==> src/rtl/permute_slice_writer.sv <==
// permute_slice_writer: accepts permuted 25-bit slices over valid/ready,
// buffers them in a 2-entry FIFO and writes them in arrival order to the
// result memory at addresses 0..NUM_SLICES-1, then pulses done.
//
// Handshake semantics (both sides): a transfer happens on a rising clock edge
// exactly when valid and ready are both 1 in the cycle before that edge. The
// sender holds its payload stable while valid=1 and ready=0. Ready never
// depends on valid on the same side.
module permute_slice_writer #(
    parameter int W          = 25,
    parameter int NUM_SLICES = 64,
    parameter int ADDR_W     = 6
) (
    input  logic              clk,
    input  logic              rst,
    input  logic              start,
    input  logic              in_valid,
    input  logic [W-1:0]      in_data,
    output logic              in_ready,
    output logic              mem_wr,
    output logic [ADDR_W-1:0] mem_addr,
    output logic [W-1:0]      mem_data,
    input  logic              mem_ready,
    output logic              busy,
    output logic              done,
    output logic [1:0]        dbg_state,
    output logic [1:0]        dbg_fifo_count
);

    typedef enum logic [1:0] {
        IDLE = 2'd0,
        RUN  = 2'd1,
        DONE = 2'd2
    } state_t;

    localparam logic [ADDR_W:0] NUM_C  = (ADDR_W+1)'(NUM_SLICES);
    localparam logic [ADDR_W:0] LAST_C = (ADDR_W+1)'(NUM_SLICES - 1);

    state_t            state_q, state_d;
    logic [W-1:0]      fifo_q [2];
    logic              rd_ptr_q, rd_ptr_d;
    logic              wr_ptr_q, wr_ptr_d;
    logic [1:0]        count_q, count_d;
    logic [ADDR_W:0]   rcv_cnt_q, rcv_cnt_d;
    logic [ADDR_W:0]   wr_cnt_q, wr_cnt_d;
    logic              push, pop;

    // Handshake decode, next state and counter updates.
    always_comb begin
        state_d   = state_q;
        rd_ptr_d  = rd_ptr_q;
        wr_ptr_d  = wr_ptr_q;
        count_d   = count_q;
        rcv_cnt_d = rcv_cnt_q;
        wr_cnt_d  = wr_cnt_q;

        // Outputs are forced low during reset so no write is issued in the reset cycle.
        in_ready = !rst && (state_q == RUN) && (count_q != 2'd2) && (rcv_cnt_q < NUM_C);
        mem_wr   = !rst && (state_q == RUN) && (count_q != 2'd0);
        busy     = !rst && (state_q == RUN);
        done     = !rst && (state_q == DONE);
        mem_addr = rst ? '0 : wr_cnt_q[ADDR_W-1:0];
        mem_data = fifo_q[rd_ptr_q];

        push = in_valid && in_ready;
        pop  = mem_wr && mem_ready;

        case (state_q)
            IDLE: begin
                if (start) begin
                    state_d   = RUN;
                    rd_ptr_d  = 1'b0;
                    wr_ptr_d  = 1'b0;
                    count_d   = 2'd0;
                    rcv_cnt_d = '0;
                    wr_cnt_d  = '0;
                end
            end
            RUN: begin
                if (push) begin
                    wr_ptr_d  = ~wr_ptr_q;
                    rcv_cnt_d = rcv_cnt_q + 1'b1;
                end
                if (pop) begin
                    rd_ptr_d = ~rd_ptr_q;
                    wr_cnt_d = wr_cnt_q + 1'b1;
                    if (wr_cnt_q == LAST_C) begin
                        state_d = DONE;
                    end
                end
                case ({push, pop})
                    2'b10:   count_d = count_q + 2'd1;
                    2'b01:   count_d = count_q - 2'd1;
                    default: count_d = count_q;
                endcase
            end
            DONE: begin
                state_d = IDLE;
            end
            default: begin
                state_d = IDLE;
            end
        endcase
    end

    // State, pointer and counter registers with synchronous reset.
    always_ff @(posedge clk) begin
        if (rst) begin
            state_q   <= IDLE;
            rd_ptr_q  <= 1'b0;
            wr_ptr_q  <= 1'b0;
            count_q   <= 2'd0;
            rcv_cnt_q <= '0;
            wr_cnt_q  <= '0;
        end else begin
            state_q   <= state_d;
            rd_ptr_q  <= rd_ptr_d;
            wr_ptr_q  <= wr_ptr_d;
            count_q   <= count_d;
            rcv_cnt_q <= rcv_cnt_d;
            wr_cnt_q  <= wr_cnt_d;
        end
    end

    // FIFO storage; contents are only meaningful where count says so, so no reset.
    always_ff @(posedge clk) begin
        if (!rst && push) begin
            fifo_q[wr_ptr_q] <= in_data;
        end
    end

    assign dbg_state      = state_q;
    assign dbg_fifo_count = count_q;

endmodule

==> config.mk <==
export PLATFORM = ihp-sg13g2
export DESIGN_NAME = permute_slice_writer
export DESIGN_NICKNAME = d
export VERILOG_FILES = /design/src/rtl/permute_slice_writer.sv
export SDC_FILE = /design/constraint.sdc
export NUM_CORES = 1
export LEC_CHECK = 0
export BUFFER_PORTS_ARGS = -buffer_cell sg13g2_buf_2
export CAP_MARGIN = 0
export CORE_ASPECT_RATIO = 0.7
export CORE_MARGIN = 35
export CORE_UTILIZATION = 30
export CTS_BUF_LIST = sg13g2_buf_4
export DETAILED_ROUTE_END_ITERATION = 10
export PLACE_DENSITY_LB_ADDON = 0.1
export SETUP_SLACK_MARGIN = 0.4
export SYNTH_ARGS = -nofsm -noshare
export SYNTH_HDL_FRONTEND = slang
export SYNTH_SLANG_ARGS = --single-unit
==> constraint.sdc <==
create_clock -name clk -period 2.3 [get_ports clk]
set_input_delay 0.23 -clock clk [delete_from_list [all_inputs] [get_ports clk]]
set_output_delay 0.23 -clock clk [all_outputs]
set_load 0.05 [all_outputs]
* After elaboration in Yosys (flattened, before gate mapping)
Memories as Yosys holds them, arrays and structs flattened. A register that Yosys moved wholly into a read port is not among the register bits.
Cells that the tools add are included.
** Cells by class
- Add/sub/neg operators :: 4
- $lt $le $gt $ge :: 1
- Equal/unequal tests :: 11
- Mux-type cells :: 22
- Bitwise gates (word level) :: 2
- Reduce and logical (&&, ||, !) cells :: 16
** Operators by type and width (number)
- $pmux 7 s2 :: 2
- $mux 7 :: 3
- $add 7x1->7 const B :: 2
- $pmux 2 s2 :: 3
- $reduce_and 3->1 :: 4
- $logic_and 1x1->1 :: 8
- $mux 2 :: 4
- $ne 2x2->1 const B :: 4
- $eq 7x6->1 const B :: 1
- $lt 7x7->1 const B :: 1
- $mux 1 :: 7
- $mux 6 :: 1
- $eq 2x1->1 const B :: 2
- $eq 2x2->1 const B :: 2
- $pmux 1 s2 :: 2
- $reduce_bool 2->1 :: 2
- $ne 3x1->1 const B :: 1
- $add 2x1->2 const B :: 1
- $logic_not 2->1 :: 1
- $ne 2x1->1 const B :: 1
- $not 1->1 :: 2
- $sub 2x1->2 const B :: 1
- $logic_not 1->1 :: 1
** Word-level totals
- Bits in registers :: 20
- RAM bits :: 50
- Input port bits :: 30
- Output and inout bits :: 39
- Memories :: 1
** Memories
- fifo_q :: words 2, width 25, rd ports 1, clocked after memory_dff 1, write ports 1, RTL line 40 : logic [W-1:0] fifo_q [2];

* Longest topological paths before layout
Gate-level depths: netlist of the first run.
- Depth after elaboration :: 8
- Depth in mapped cells :: 7
- Mapped depth without buffers :: 5

* Worst setup path after synthesis of the first run
Ideal clock, no wire load.
- Path type :: register -> output
- Start :: reg state_q[0], in the netlist dbg_state[0]
- End :: out mem_wr
- Arrival time :: 1198 ps
- Data required time :: 2070 ps
- Setup slack :: 872 ps
- Cell stages (with the launch flop) :: 5
- Path buffers :: 0
- Cells stage by stage :: dfrbpq_1 > nand2b_1 > nor2_1 > o21ai_1 > inv_1
** Between the ends
- Longest elaborated chain between the ends :: 3
** RTL lines
- start: declaration :: RTL line 39 : state_t state_q, state_d;
- start signal: assignment :: RTL line 116 : state_q <= state_d;
- $eq 2x1->1
- $logic_and 1x1->1
- named net busy :: RTL line 24 : output logic busy,
- $logic_and 1x1->1 :: RTL line 59 : mem_wr = !rst && (state_q == RUN) && (count_q != 2'd0);
- end: declaration :: RTL line 20 : output logic mem_wr,
The timed path passes the listed nets, and every way through them passes these cells.

* Worst setup path after layout of the first run
- Start :: reg state_q[0], in the netlist dbg_state[0]
- End :: mem fifo_q[0][7]
** Between the ends
- Longest elaborated chain between the ends :: 8
** RTL lines
- $eq 2x1->1 :: RTL line 58 : in_ready = !rst && (state_q == RUN) && (count_q != 2'd2) && (rcv_cnt_q < NUM_C);
- $logic_and 1x1->1 (3 in series) :: RTL line 58
- $logic_and 1x1->1 :: RTL line 65 : push = in_valid && in_ready;
- $logic_and 1x1->1 :: RTL line 127 : if (!rst && push) begin
- $mux 1 :: RTL line 127
- $mux 1 (not written as such) :: RTL line 128 : fifo_q[wr_ptr_q] <= in_data;
- end: declaration :: RTL line 40
No other way between the ends.

==> results of run 1 <==
[state kept, by name, summed over array words and instances, names as in the netlist, named ones only]
signal,cells
fifo_q,50
rcv_cnt_q,7
wr_cnt_q,7
dbg_fifo_count,2
dbg_state,2
rd_ptr_q,1
wr_ptr_q,1
[cells in the mapped netlist, drive strengths merged]
master,count,area [um^2]
mux2,76,1380
dfrbpq,71,3480
nand2,6,47.2
and4,2,29.0
inv,8,43.5
nand4,7,76.2
and2,3,27.2
buf,12,212
and3,2,25.4
a21oi,10,90.7
or2,2,18.1
a21o,3,38.1
nand2b,2,18.1
nor2b,11,103
nor4,1,10.9
nand3,5,45.4
xor2,5,72.6
nor3,4,43.5
nor2,14,109
xnor2,2,29.0
tiehi,1,7.26
o21ai,10,90.7
or3,2,25.4
[per-stage QoR]
stage                     power, uW  utilization (%)  setup slack (ps)  hold WS (ps)  cells
final                          3110             38.2               726           143    423
after global routing           3250             38.2               587           104    423
after CTS                      3160             38.2               702           121    423
after detailed placement       2570             36.6               726           262    397
after global placement         2570             36.6               787           263    397
after floorplan                2400                -               872           246    329
[per-layer routing]
| metal | up-vias | GRT usage (%) | wire [um] |
|---|---|---|---|
| Metal5 | - | 0 | 0 |
| Metal4 | 0 | 0 | 2 |
| Metal1 | 1218 | - | - |
| Metal2 | 938 | 7.56 | 5780 |
| Metal3 | 2 | 6.42 | 5710 |
[worst max-delay path: stages (launching register included)]
cell and delay (ps):
sg13g2_dfrbpq_1 220, sg13g2_nor2b_2 180, sg13g2_nand4_1 330, sg13g2_nor2_2 240, sg13g2_buf_1 270, sg13g2_mux2_1 210
[worst min-delay path by stage]
stage	endpoint	slack [ps]	start	cells past startpoint
5_1_grt	fifo_q[0][2]	100	in_data[2]	2
2_1_floorplan	wr_cnt_q[6]	250	wr_cnt_q[6]	1
4_1_cts	fifo_q[1][4]	120	in_data[4]	2
3_5_place_dp	wr_cnt_q[6]	260	wr_cnt_q[6]	1
6_report	fifo_q[1][4]	140	in_data[4]	2
3_3_place_gp	wr_cnt_q[6]	260	wr_cnt_q[6]	1
[placed cells by master, fill, tap and decap left out, types with 3 or more instances in the layout]
| master | n |
|---|---|
| sg13g2_tiehi | 71 |
| sg13g2_dfrbpq_1 | 71 |
| sg13g2_inv_1 | 17 |
| sg13g2_and2_1 | 3 |
| sg13g2_nand3_1 | 5 |
| sg13g2_nand4_1 | 7 |
| sg13g2_nor2_1 | 12 |
| sg13g2_nand2_1 | 5 |
| sg13g2_buf_2 | 68 |
| sg13g2_mux2_1 | 76 |
| sg13g2_buf_4 | 17 |
| sg13g2_o21ai_1 | 10 |
| sg13g2_nor2b_1 | 10 |
| sg13g2_buf_1 | 12 |
| sg13g2_nor3_1 | 3 |
| sg13g2_a21o_1 | 3 |
| sg13g2_xor2_1 | 5 |
| sg13g2_a21oi_1 | 10 |
[cell type report]
| type | count | share of cell area [%] |
|---|---|---|
| clock inverters | 9 | 0.670 |
| inverters | 8 | 0.595 |
| tie cells | 71 | 7.04 |
| repair buffers | 80 | 9.62 |
| clock buffers | 17 | 3.37 |
| multi-input cells | 167 | 31.2 |
| flip-flops and latches | 71 | 47.5 |
[power breakdown]
group | internal, uW | total (uW) | switching (uW)
Combinational | 227 | 564 | 336
Sequential | 1920 | 1980 | 61.8
Clock | 280 | 569 | 288
Total | 2420 | 3110 | 686
[cells by family after synthesis]
kind of cell	Yosys count
muxes	76
DFF	71
and+or+nand+nor	61
AOI/OAI and AO/OA	23
buffers and inverters	20
xor gates and xnor gates	7
other	1
==> results by group, run 1 <==
Floorplanning
  • Num rows: 30
  • Core region area: 0.0192 mm^2
  • Vert. Die Dim: ~190 um
  • Total Die Area: 0.0451 mm^2
  • X dimension of the die: 239 um
  • Count of inserted tapcells: 0
  • Effective utilization at floorplan: 31.4%
  • I/O pins: just under 70

Critical path
  • Required time of the worst setup path: 2470 ps
  • Worst reg2reg path endpoint: fifo_q[0][7]
  • WS Path Type: register to register
  • Launch point of the worst path: dbg_state[0]
  • Path depth of the worst reg2reg path: 5
  • Critical Path Start Type: register
  • Type of destination of the critical path: register
  • Worst r2r src: dbg_state[0]
  • Worst-path fanout max: 8
  • R2r setup slk: around 730 ps
  • Data arrival, critical path: ~1700 ps
  • Endpoint of the most critical setup path: fifo_q[0][7]

Run
  • Max cap viols: 0

Logic synthesis
  • Total of flip-flops plus latches after synthesis: 71
  • Gate Count Post-Synth: 259
  • Fraction of synthesized cell area in xor and xnor cells: 1.69%
  • Simple-gate portion of the synthesized area: 9.61%
  • Syn avg cell area: 23.2 um^2
  • Post-synth design cell area: 0.00602 mm^2
  • Count of distinct cell types in the synthesized netlist: 31
  • Largest family of logic cells by synthesized area: multiplexers
  • Fraction of synthesized area in multiplexers: 22.9%
  • Sequential element share of the synthesized area: 57.8%
  • Number of warnings printed during yosys synthesis: 1
  • Compound-gate portion of the synthesized area: between 3 and 4%

Run status
  • Run status: finished, violations left
  • Failing checks: max-fanout violations

Clock network
  • Maximum buffer depth of the clock tree: 2
  • Number of buffers added for setup after CTS: 0
  • Clock slew at reported path FFs: 50 ps
  • Clock tree from TritonCTS: done
  • Post-CTS Resized: 0
  • Clock latency at the later pin of the worst-skew pair: 280 ps
  • Number of buffers added by the clock tree synthesis step: 17
  • H-tree depth: 4
  • TritonCTS sink count: 71
  • Hold-fix buffers at CTS: 0
  • Clock root cell: sg13g2_buf_4

Timing
  • Hold violation total from the final report: 0
  • RSZ-0062 raised after global routing: false
  • Number of max-fanout violations in the final report: 1
  • Aggregate negative setup slack: 0 ps
  • Number of setup violations in the final report: 0
  • Slew @ Worst Pin: approximately 480 ps
  • Slew Limit Headroom: around four fifths
  • Minimum clock period: 1570 ps
  • Final Max Tran Viols: 0
  • Period utilization: 68.4%
  • Worst Clk Skew: 5.93 ps
  • Timing-limited maximum frequency: between 600 and 700 MHz

Finish
  • Ratio of cells with drive above 1 in the final layout: 21.3%
  • Diodes inserted: 0
  • Area of the multi-input gates: 0.00228 mm^2
  • Final #Nets: 446
  • Seq. cell area: 0.00348 mm^2
  • Layout fillers: 1231
  • Area growth from synthesis to final layout: 21.5%
  • Finished Cell Area: 0.00732 mm^2

Power
  • Worst voltage drop across the vdd grid: roughly 3.0 mV
  • Power density of the placed cells: 425 mW/mm^2
  • Static power due to leakage: 0.768 uW

Placed design
  • Detailed placer's ending HPWL: about 9000 um
  • Placement Cell Area: 0.00702 mm^2
  • Gp weighted congestion: 0.515
  • Count of buffers from port buffering: 68

Global routing
  • Number of global-route vias before repair: between 2000 and 3000
  • Largest net degree at the start of global routing: 17
  • First-pass GRT wire length: approximately 17000 um
  • Overflow left after global routing: 0
  • Global-route total usage across every layer: 3.48%
  • Antenna violations before repair: 0

Detailed routing
  • Total number of vias: 2158
  • Number of detailed-routing iterations run before antenna repair: 4
  • Drt drc: 0
  • Wire length per cell after detailed routing: around 27 um
  • Residual antenna-violating net count after detailed routing: 0
  • Number of vias per cell: 5.10
  • Final wirelength: 11500 um
  • Violation count after the first detailed-routing iteration: 84

Worst hold path
  • Worst Hold Class: input pin to register
Note: power is estimated with default switching activity, not from simulation.
==> inputs of run 2 (changes only) <==
clock period = 1.42 ns   (was 2.3 ns; I/O delays follow)
==> run 2 against run 1 <==
Net effect:
- die area stayed put
- hold slack worse by 94 ps
- final area is 16% higher
- the flow still finishes with violations (max-fanout violations)
- maximum frequency is 36% higher
- routed wire length is 8.2% higher
- critical path depth is 6 higher
- count of clock-buffer cells in the layout stayed put
- power is 70% higher
- flip-flop and latch count stayed put
- non-clock buffer count is 49 higher
- core utilization is 5.9 points higher
==> results by group, run 2 (same netlist as run 1, synthesis figures left out) <==
Timing
  • Number of max-fanout violations in the final report: 1 (unchanged)
  • Final Max Tran Viols: 0 (unchanged)
  • Hold violation total from the final report: 0 (unchanged)
  • Worst hold slack: 49.0 ps (-94.0 ps)
  • Period utilization: 81.6% (+13 points)
  • Timing-limited maximum frequency: 863 MHz (+36%)
  • Slew @ Worst Pin: 199 ps (-279 ps)
  • Number of setup violations in the final report: 0 (unchanged)
  • Aggregate negative setup slack: 0 ps (unchanged)
  • Slew Limit Headroom: 92.1% (+11 points)
  • Worst Clk Skew: 7.57 ps (+1.64 ps)
  • RSZ-0062 raised after global routing: true
  • Minimum clock period: 1160 ps (-416 ps)

Global routing
  • Number of global-route vias before repair: 2581 (+2.7%)
  • Largest net degree at the start of global routing: 17 (unchanged)
  • First-pass GRT wire length: 18500 um (+7.3%)
  • Global-route total usage across every layer: 3.73% (+0.25 points)
  • Overflow left after global routing: 0 (unchanged)
  • Antenna violations before repair: 0 (unchanged)

Clock network
  • Clock root cell: sg13g2_buf_4
  • H-tree depth: 4 (unchanged)
  • Clock tree from TritonCTS: done
  • TritonCTS sink count: 71 (unchanged)
  • Number of buffers added by the clock tree synthesis step: 17 (unchanged)
  • Clock slew at reported path FFs: 50 ps (about the same)
  • Maximum buffer depth of the clock tree: 2 (unchanged)
  • Clock latency at the later pin of the worst-skew pair: 290 ps (about the same)

Floorplanning
  • I/O pins: 69 (unchanged)
  • Num rows: 30 (unchanged)
  • Total Die Area: 0.0451 mm^2 (unchanged)
  • Vert. Die Dim: 189 um (unchanged)
  • Count of inserted tapcells: 0 (unchanged)
  • Effective utilization at floorplan: 31.4% (unchanged)
  • Core region area: 0.0192 mm^2 (unchanged)
  • X dimension of the die: 239 um (unchanged)

Finish
  • Number of flip-flops under the largest register name: 50 (unchanged)
  • Largest register by flop count: fifo_q
  • Number of cells in the finished layout apart from fillers: 478 (+13%)
  • Diodes inserted: 0 (unchanged)
  • Final #Nets: 495 (+11%)
  • Regs by FF count: fifo_q: 50 flops, rcv_cnt_q: 7 flops, wr_cnt_q: 7 flops
  • Area growth from synthesis to final layout: 40.4%
  • Ratio of cells with drive above 1 in the final layout: 29.7% (+8.4 points)
  • Core occupancy in the finished layout: 44.1% (+5.9 points)
  • Most frequent standard cell in the layout excluding fill and tap cells: sg13g2_mux2_1
  • Leading cell types in the layout, fill and taps excluded: sg13g2_mux2_1 (75), sg13g2_tiehi (71), sg13g2_dfrbpq_1 (60)

Detailed routing
  • Metal3 WL: 5830 um (+2.1%)
  • Topmost layer with routed signal wires: Metal4
  • Residual antenna-violating net count after detailed routing: 0 (unchanged)
  • Drt drc: 0 (unchanged)
  • Routed Metal2 length: 6550 um (+13%)
  • Number of detailed-routing iterations run before antenna repair: 4 (unchanged)
  • Final wirelength: 12400 um (+8.2%)
  • Number of vias per cell: 4.99 (-2.1%)
  • Wire length per cell after detailed routing: 26.0 um (-4.3%)
  • Routed wire length on Metal4: 47 um (+2300%)
  • Violation count after the first detailed-routing iteration: 60 (-29%)
  • Total number of vias: 2387 (+11%)

Critical path
  • Worst r2r src: dbg_state[1]
  • Endpoint of the most critical setup path: dbg_fifo_count[0]
  • WS Path Type: register to register
  • Critical Path Start Type: register
  • Launch point of the worst path: dbg_state[1]
  • Worst reg2reg path endpoint: dbg_fifo_count[0]
  • Type of destination of the critical path: register
  • Required time of the worst setup path: 1580 ps (-890 ps)
  • Worst-path fanout max: 4 (-4)
  • R2r setup slk: 260 ps (-460 ps)
  • Path depth of the worst reg2reg path: 11 (+6)
  • Data arrival, critical path: 1320 ps (-420 ps)

Run status
  • Failing checks: max-fanout violations
  • Run status: finished, violations left

Placed design
  • Detailed placer's ending HPWL: 9220 um (+0.64%)
  • Gp weighted congestion: 0.515 (about the same)
  • Count of buffers from port buffering: 68 (unchanged)
  • Placed cells: 401 (+1.0%)

Power
  • Power density of the placed cells: 624 mW/mm^2 (+47%)
  • Static power due to leakage: 0.724 uW (-5.7%)
  • Worst voltage drop across the vdd grid: 4.67 mV (+57%)

Run
  • Max cap viols: 0 (unchanged)

Worst hold path
  • Worst Hold Class: input pin to register
run 2: per-stage QoR:
step                total power [uW]  cell area [um^2]  setup slack, ps
floorplan                       3890              6570              193
global placement                4180              7080             77.1
detailed placement              4170              7080             82.9
CTS                             5300              8110              278
global route                    5520              8450              188
finish                          5270              8450              262
run 2: worst min-delay path by stage:
stage           startpoint            end  slack [ps]  cells after the start
6_report        in_data[7]   fifo_q[0][7]          50                      2
5_1_grt        in_data[22]  fifo_q[1][22]           3                      2
2_1_floorplan  wr_cnt_q[6]    wr_cnt_q[6]         250                      1
4_1_cts         in_data[7]   fifo_q[0][7]          30                      2
3_3_place_gp   wr_cnt_q[6]    wr_cnt_q[6]         260                      1
3_5_place_dp   wr_cnt_q[6]    wr_cnt_q[6]         260                      1
run 2: worst max-delay path, cell delays in order, from the launching register on:
cell and delay, ps:
sg13g2_dfrbpq_2 210, sg13g2_nand2b_1 110, sg13g2_buf_2 90, sg13g2_nor2_2 70, sg13g2_buf_1 90, sg13g2_buf_1 70, sg13g2_buf_1 70, sg13g2_buf_1 60
sg13g2_buf_1 60, sg13g2_buf_2 70, sg13g2_nand3_1 70, sg13g2_o21ai_1 50
run 2: repair_timing:
item,in CTS,in global routing
pin swaps,10,16
hold buffers,0,1
setup buffers,28,16
endpoints found under the setup margin,95,103
endpoints found under the hold margin,0,1
resized for setup,71,32
run 2: cell type report:
class,instances,area (um^2)
clock buffer,17,247
clock inverter,15,81.6
timing repair buffer,129,1710
inverter,8,47.2
tie,71,515
fill,1157,10700
multi-input combinational,167,2350
sequential,71,3500
run 2: routing by layer:
metal   track usage, %  vias to the layer above
Metal1               -                     1326
Metal4               0                        0
Metal5               0                        -
Metal3            6.45                       16
Metal2            8.66                     1045
run 2: power breakdown:
group | internal (uW) | total, uW | switching (uW)
Sequential | 3100 | 3200 | 97.9
Clock | 468 | 973 | 504
Combinational | 523 | 1100 | 576
Total | 4100 | 5270 | 1180
==> inputs of run 3 (changes only) <==
clock period = 1 ns   (was 1.42 ns; I/O delays follow)
==> run 3 against run 2 <==
Net effect:
- sequential power is 42% higher
- clock skew is 1.1 ps lower
- critical endpoint is now wr_cnt_q[6]
- the run ends with max-fanout violations, negative setup slack unresolved
- hold slack better by 54 ps
==> results by group, run 3 (same netlist as run 1, synthesis figures left out) <==
Critical path
  • Worst reg2reg path endpoint: wr_cnt_q[6]
  • Required time of the worst setup path: 1160 ps (-420 ps)
  • Worst path top cell family by delay: buffers and inverters
  • R2r setup slk: -150 ps (-420 ps)
  • Critical path buffers and inverters: 6 (-1)
  • Chain of cells forming the critical path: buf_8 -> buf_2 -> buf_16 -> nor3_2 -> buf_2 -> buf_1 -> nor2_2 -> buf_1 -> a21oi_2 -> a21oi_2
  • Library cell contributing the largest single delay on the critical path: sg13g2_dfrbpq_2
  • Data arrival, critical path: 1320 ps (about the same)
  • Type of destination of the critical path: register
  • Worst-path fanout max: 7 (+3)
  • Path depth of the worst reg2reg path: 10 (-1)
  • Largest stage delay, worst path: 200 ps (about the same)
  • Critical Path Start Type: register
  • Worst r2r src: dbg_state[0]
  • WS Path Type: register to register

Clock network
  • Clock root cell: sg13g2_buf_4
  • H-tree depth: 4 (unchanged)
  • Maximum buffer depth of the clock tree: 2 (unchanged)
  • Number of buffers added by the clock tree synthesis step: 17 (unchanged)
  • Clock slew at reported path FFs: 50 ps (about the same)
  • Clock latency at the later pin of the worst-skew pair: 280 ps (about the same)
  • Clock tree from TritonCTS: done
  • TritonCTS sink count: 71 (unchanged)

Placed design
  • Detailed placer's ending HPWL: 9830 um (+6.7%)
  • Gp weighted congestion: 0.512 (-0.62%)
  • Count of buffers from port buffering: 68 (unchanged)
  • Placed cells: 437 (+9.0%)

Detailed routing
  • Total number of vias: 2602 (+9.0%)
  • Residual antenna-violating net count after detailed routing: 0 (unchanged)
  • Violation count after the first detailed-routing iteration: 57 (-5.0%)
  • Final wirelength: 13500 um (+8.3%)
  • Drt drc: 0 (unchanged)
  • Number of vias per cell: 4.83 (-3.3%)
  • Number of detailed-routing iterations run before antenna repair: 4 (unchanged)
  • Wire length per cell after detailed routing: 25.0 um (-3.9%)

Timing
  • Number of setup violations in the final report: 96 (+96)
  • Final Max Tran Viols: 0 (unchanged)
  • RSZ-0062 raised after global routing: true
  • Hold violation total from the final report: 0 (unchanged)
  • Slew Limit Headroom: 91.5% (-0.60 points)
  • Final setup margin: -153 ps (-415 ps)
  • Timing-limited maximum frequency: 867 MHz (+0.41%)
  • Worst hold slack: 104 ps (+54.5 ps)
  • Worst Clk Skew: 6.47 ps (-1.10 ps)
  • Number of max-fanout violations in the final report: 1 (unchanged)
  • Minimum clock period: 1150 ps (-4.75 ps)
  • Slew @ Worst Pin: 214 ps (+15.1 ps)
  • Period utilization: 115% (+34 points)

Floorplanning
  • Vert. Die Dim: 189 um (unchanged)
  • X dimension of the die: 239 um (unchanged)
  • I/O pins: 69 (unchanged)
  • Effective utilization at floorplan: 31.4% (unchanged)
  • Count of inserted tapcells: 0 (unchanged)
  • Num rows: 30 (unchanged)
  • Core region area: 0.0192 mm^2 (unchanged)
  • Total Die Area: 0.0451 mm^2 (unchanged)

Power
  • Internal portion of total power: 6220 uW (+52%)
  • Part of the total power dissipated in the clock network: 17.2% (-1.2 points)
  • Switching share of power: 21.9% (-0.47 points)
  • Worst voltage drop across the vdd grid: 10.4 mV (+120%)
  • Power density of the placed cells: 802 mW/mm^2 (+29%)
  • Total net switching power: 1740 uW (+48%)
  • Register share of total power: 57.2% (-3.5 points)
  • Combinational Power Share: 25.6% (+4.8 points)
  • Static power due to leakage: 0.663 uW (-8.4%)

Worst hold path
  • Worst hold path cell count: 3 (+1)
  • Destination of the worst hold path: dbg_fifo_count[1]
  • Worst Hold Class: input pin to register
  • Launch point of the worst hold path: rst

Finish
  • Ratio of cells with drive above 1 in the final layout: 38.2% (+8.5 points)
  • Most frequent standard cell in the layout excluding fill and tap cells: sg13g2_tiehi
  • Final #Nets: 556 (+12%)
  • Leading cell types in the layout, fill and taps excluded: sg13g2_tiehi (71), sg13g2_buf_8 (61), sg13g2_dfrbpq_1 (60)
  • Largest register by flop count: fifo_q
  • Number of cells in the finished layout apart from fillers: 539 (+13%)
  • Core occupancy in the finished layout: 51.8% (+7.7 points)
  • Area growth from synthesis to final layout: 64.8%
  • Diodes inserted: 0 (unchanged)
  • Number of flip-flops under the largest register name: 50 (unchanged)
  • Regs by FF count: fifo_q: 50 flops, rcv_cnt_q: 7 flops, wr_cnt_q: 7 flops

Run
  • Max cap viols: 0 (unchanged)

Global routing
  • Antenna violations before repair: 0 (unchanged)
  • Number of global-route vias before repair: 2971 (+15%)
  • Largest net degree at the start of global routing: 17 (unchanged)
  • First-pass GRT wire length: 19800 um (+6.9%)
  • Global-route total usage across every layer: 3.95% (+0.22 points)
  • Overflow left after global routing: 0 (unchanged)

Run status
  • Run status: finished, violations left
  • Failing checks: max-fanout violations, negative setup slack
==> run 3: changes by cell type in the layout (fill, tap and decap cells not counted), sizes merged <==
| cell | previous run | this run |
|---|---|---|
| dlygate4sd3 | 1 | 25 |
| buf | 145 | 182 |
==> run 3: metal layers <==
| metal | global-route usage (%) | wire length, um | vias to the layer above | part of all wire [%] |
|---|---|---|---|---|
| Metal3 | 7.67 | 6600 | 18 | 49 |
| Metal2 | 8.12 | 6810 | 1134 | 51 |
| Metal5 | 0 | 0 | - | 0 |
| Metal4 | 0 | 47 | 0 | 0.35 |
| Metal1 | - | - | 1450 | - |
==> run 3: repair_timing <==
action	in CTS	in global routing
hold buffers	19	6
endpoints found under the setup margin	110	110
endpoints found under the hold margin	30	12
gates resized for setup	136	31
setup buffers	26	19
pin swaps	12	12
==> run 3: how the worst max path moves through the flow <==
stage | start | to | slack (ps) | cells past startpoint
2_1_floorplan | dbg_state[0] | fifo_q[0][10] | -230 | 6
3_3_place_gp | dbg_state[0] | fifo_q[0][3] | -60 | 6
3_5_place_dp | dbg_state[0] | fifo_q[0][10] | -80 | 6
4_1_cts | dbg_state[0] | fifo_q[0][22] | -120 | 6
5_1_grt | dbg_state[0] | mem_wr | -240 | 7
6_report | dbg_state[0] | wr_cnt_q[6] | -150 | 10
==> run 3: cell type report <==
cell class / instances / area, um^2
Clock buffer: 17 / 247
Clock inverter: 15 / 81.6
Fill cell: 1106 / 9240
Inverter: 8 / 59.9
Multi-Input combinational cell: 167 / 2440
Sequential cell: 71 / 3500
Tie cell: 71 / 515
Timing Repair Buffer: 190 / 3080
==> run 3: worst register-to-register path: stages (launching register included) <==
cell             delay, ps
sg13g2_dfrbpq_2        200
sg13g2_buf_8            70
sg13g2_buf_2            90
sg13g2_buf_16           80
sg13g2_nor3_2           80
sg13g2_buf_2           120
sg13g2_buf_1            90
sg13g2_nor2_2           70
sg13g2_buf_1            90
sg13g2_a21oi_2          80
sg13g2_a21oi_2          60
==> run 3: through the flow <==
step	power, uW	worst slack (ps)	area (um^2)	TNS (ps)
floorplan	5580	-227	6740	-9950
global placement	6020	-60.3	7580	-2550
detailed placement	6030	-83.6	7580	-3860
CTS	8000	-115	9430	-7350
global route	8290	-240	9920	-14270
finish	7960	-153	9920	-7500
==> run 3: power by group through the flow <==
stage	logic (uW)	registers (uW)	clock network, uW
after global routing	2150	4580	1560
after global placement	1420	4600	0
final	2030	4550	1370
after CTS	2010	4550	1440
after detailed placement	1430	4600	0
after floorplan	1030	4550	0
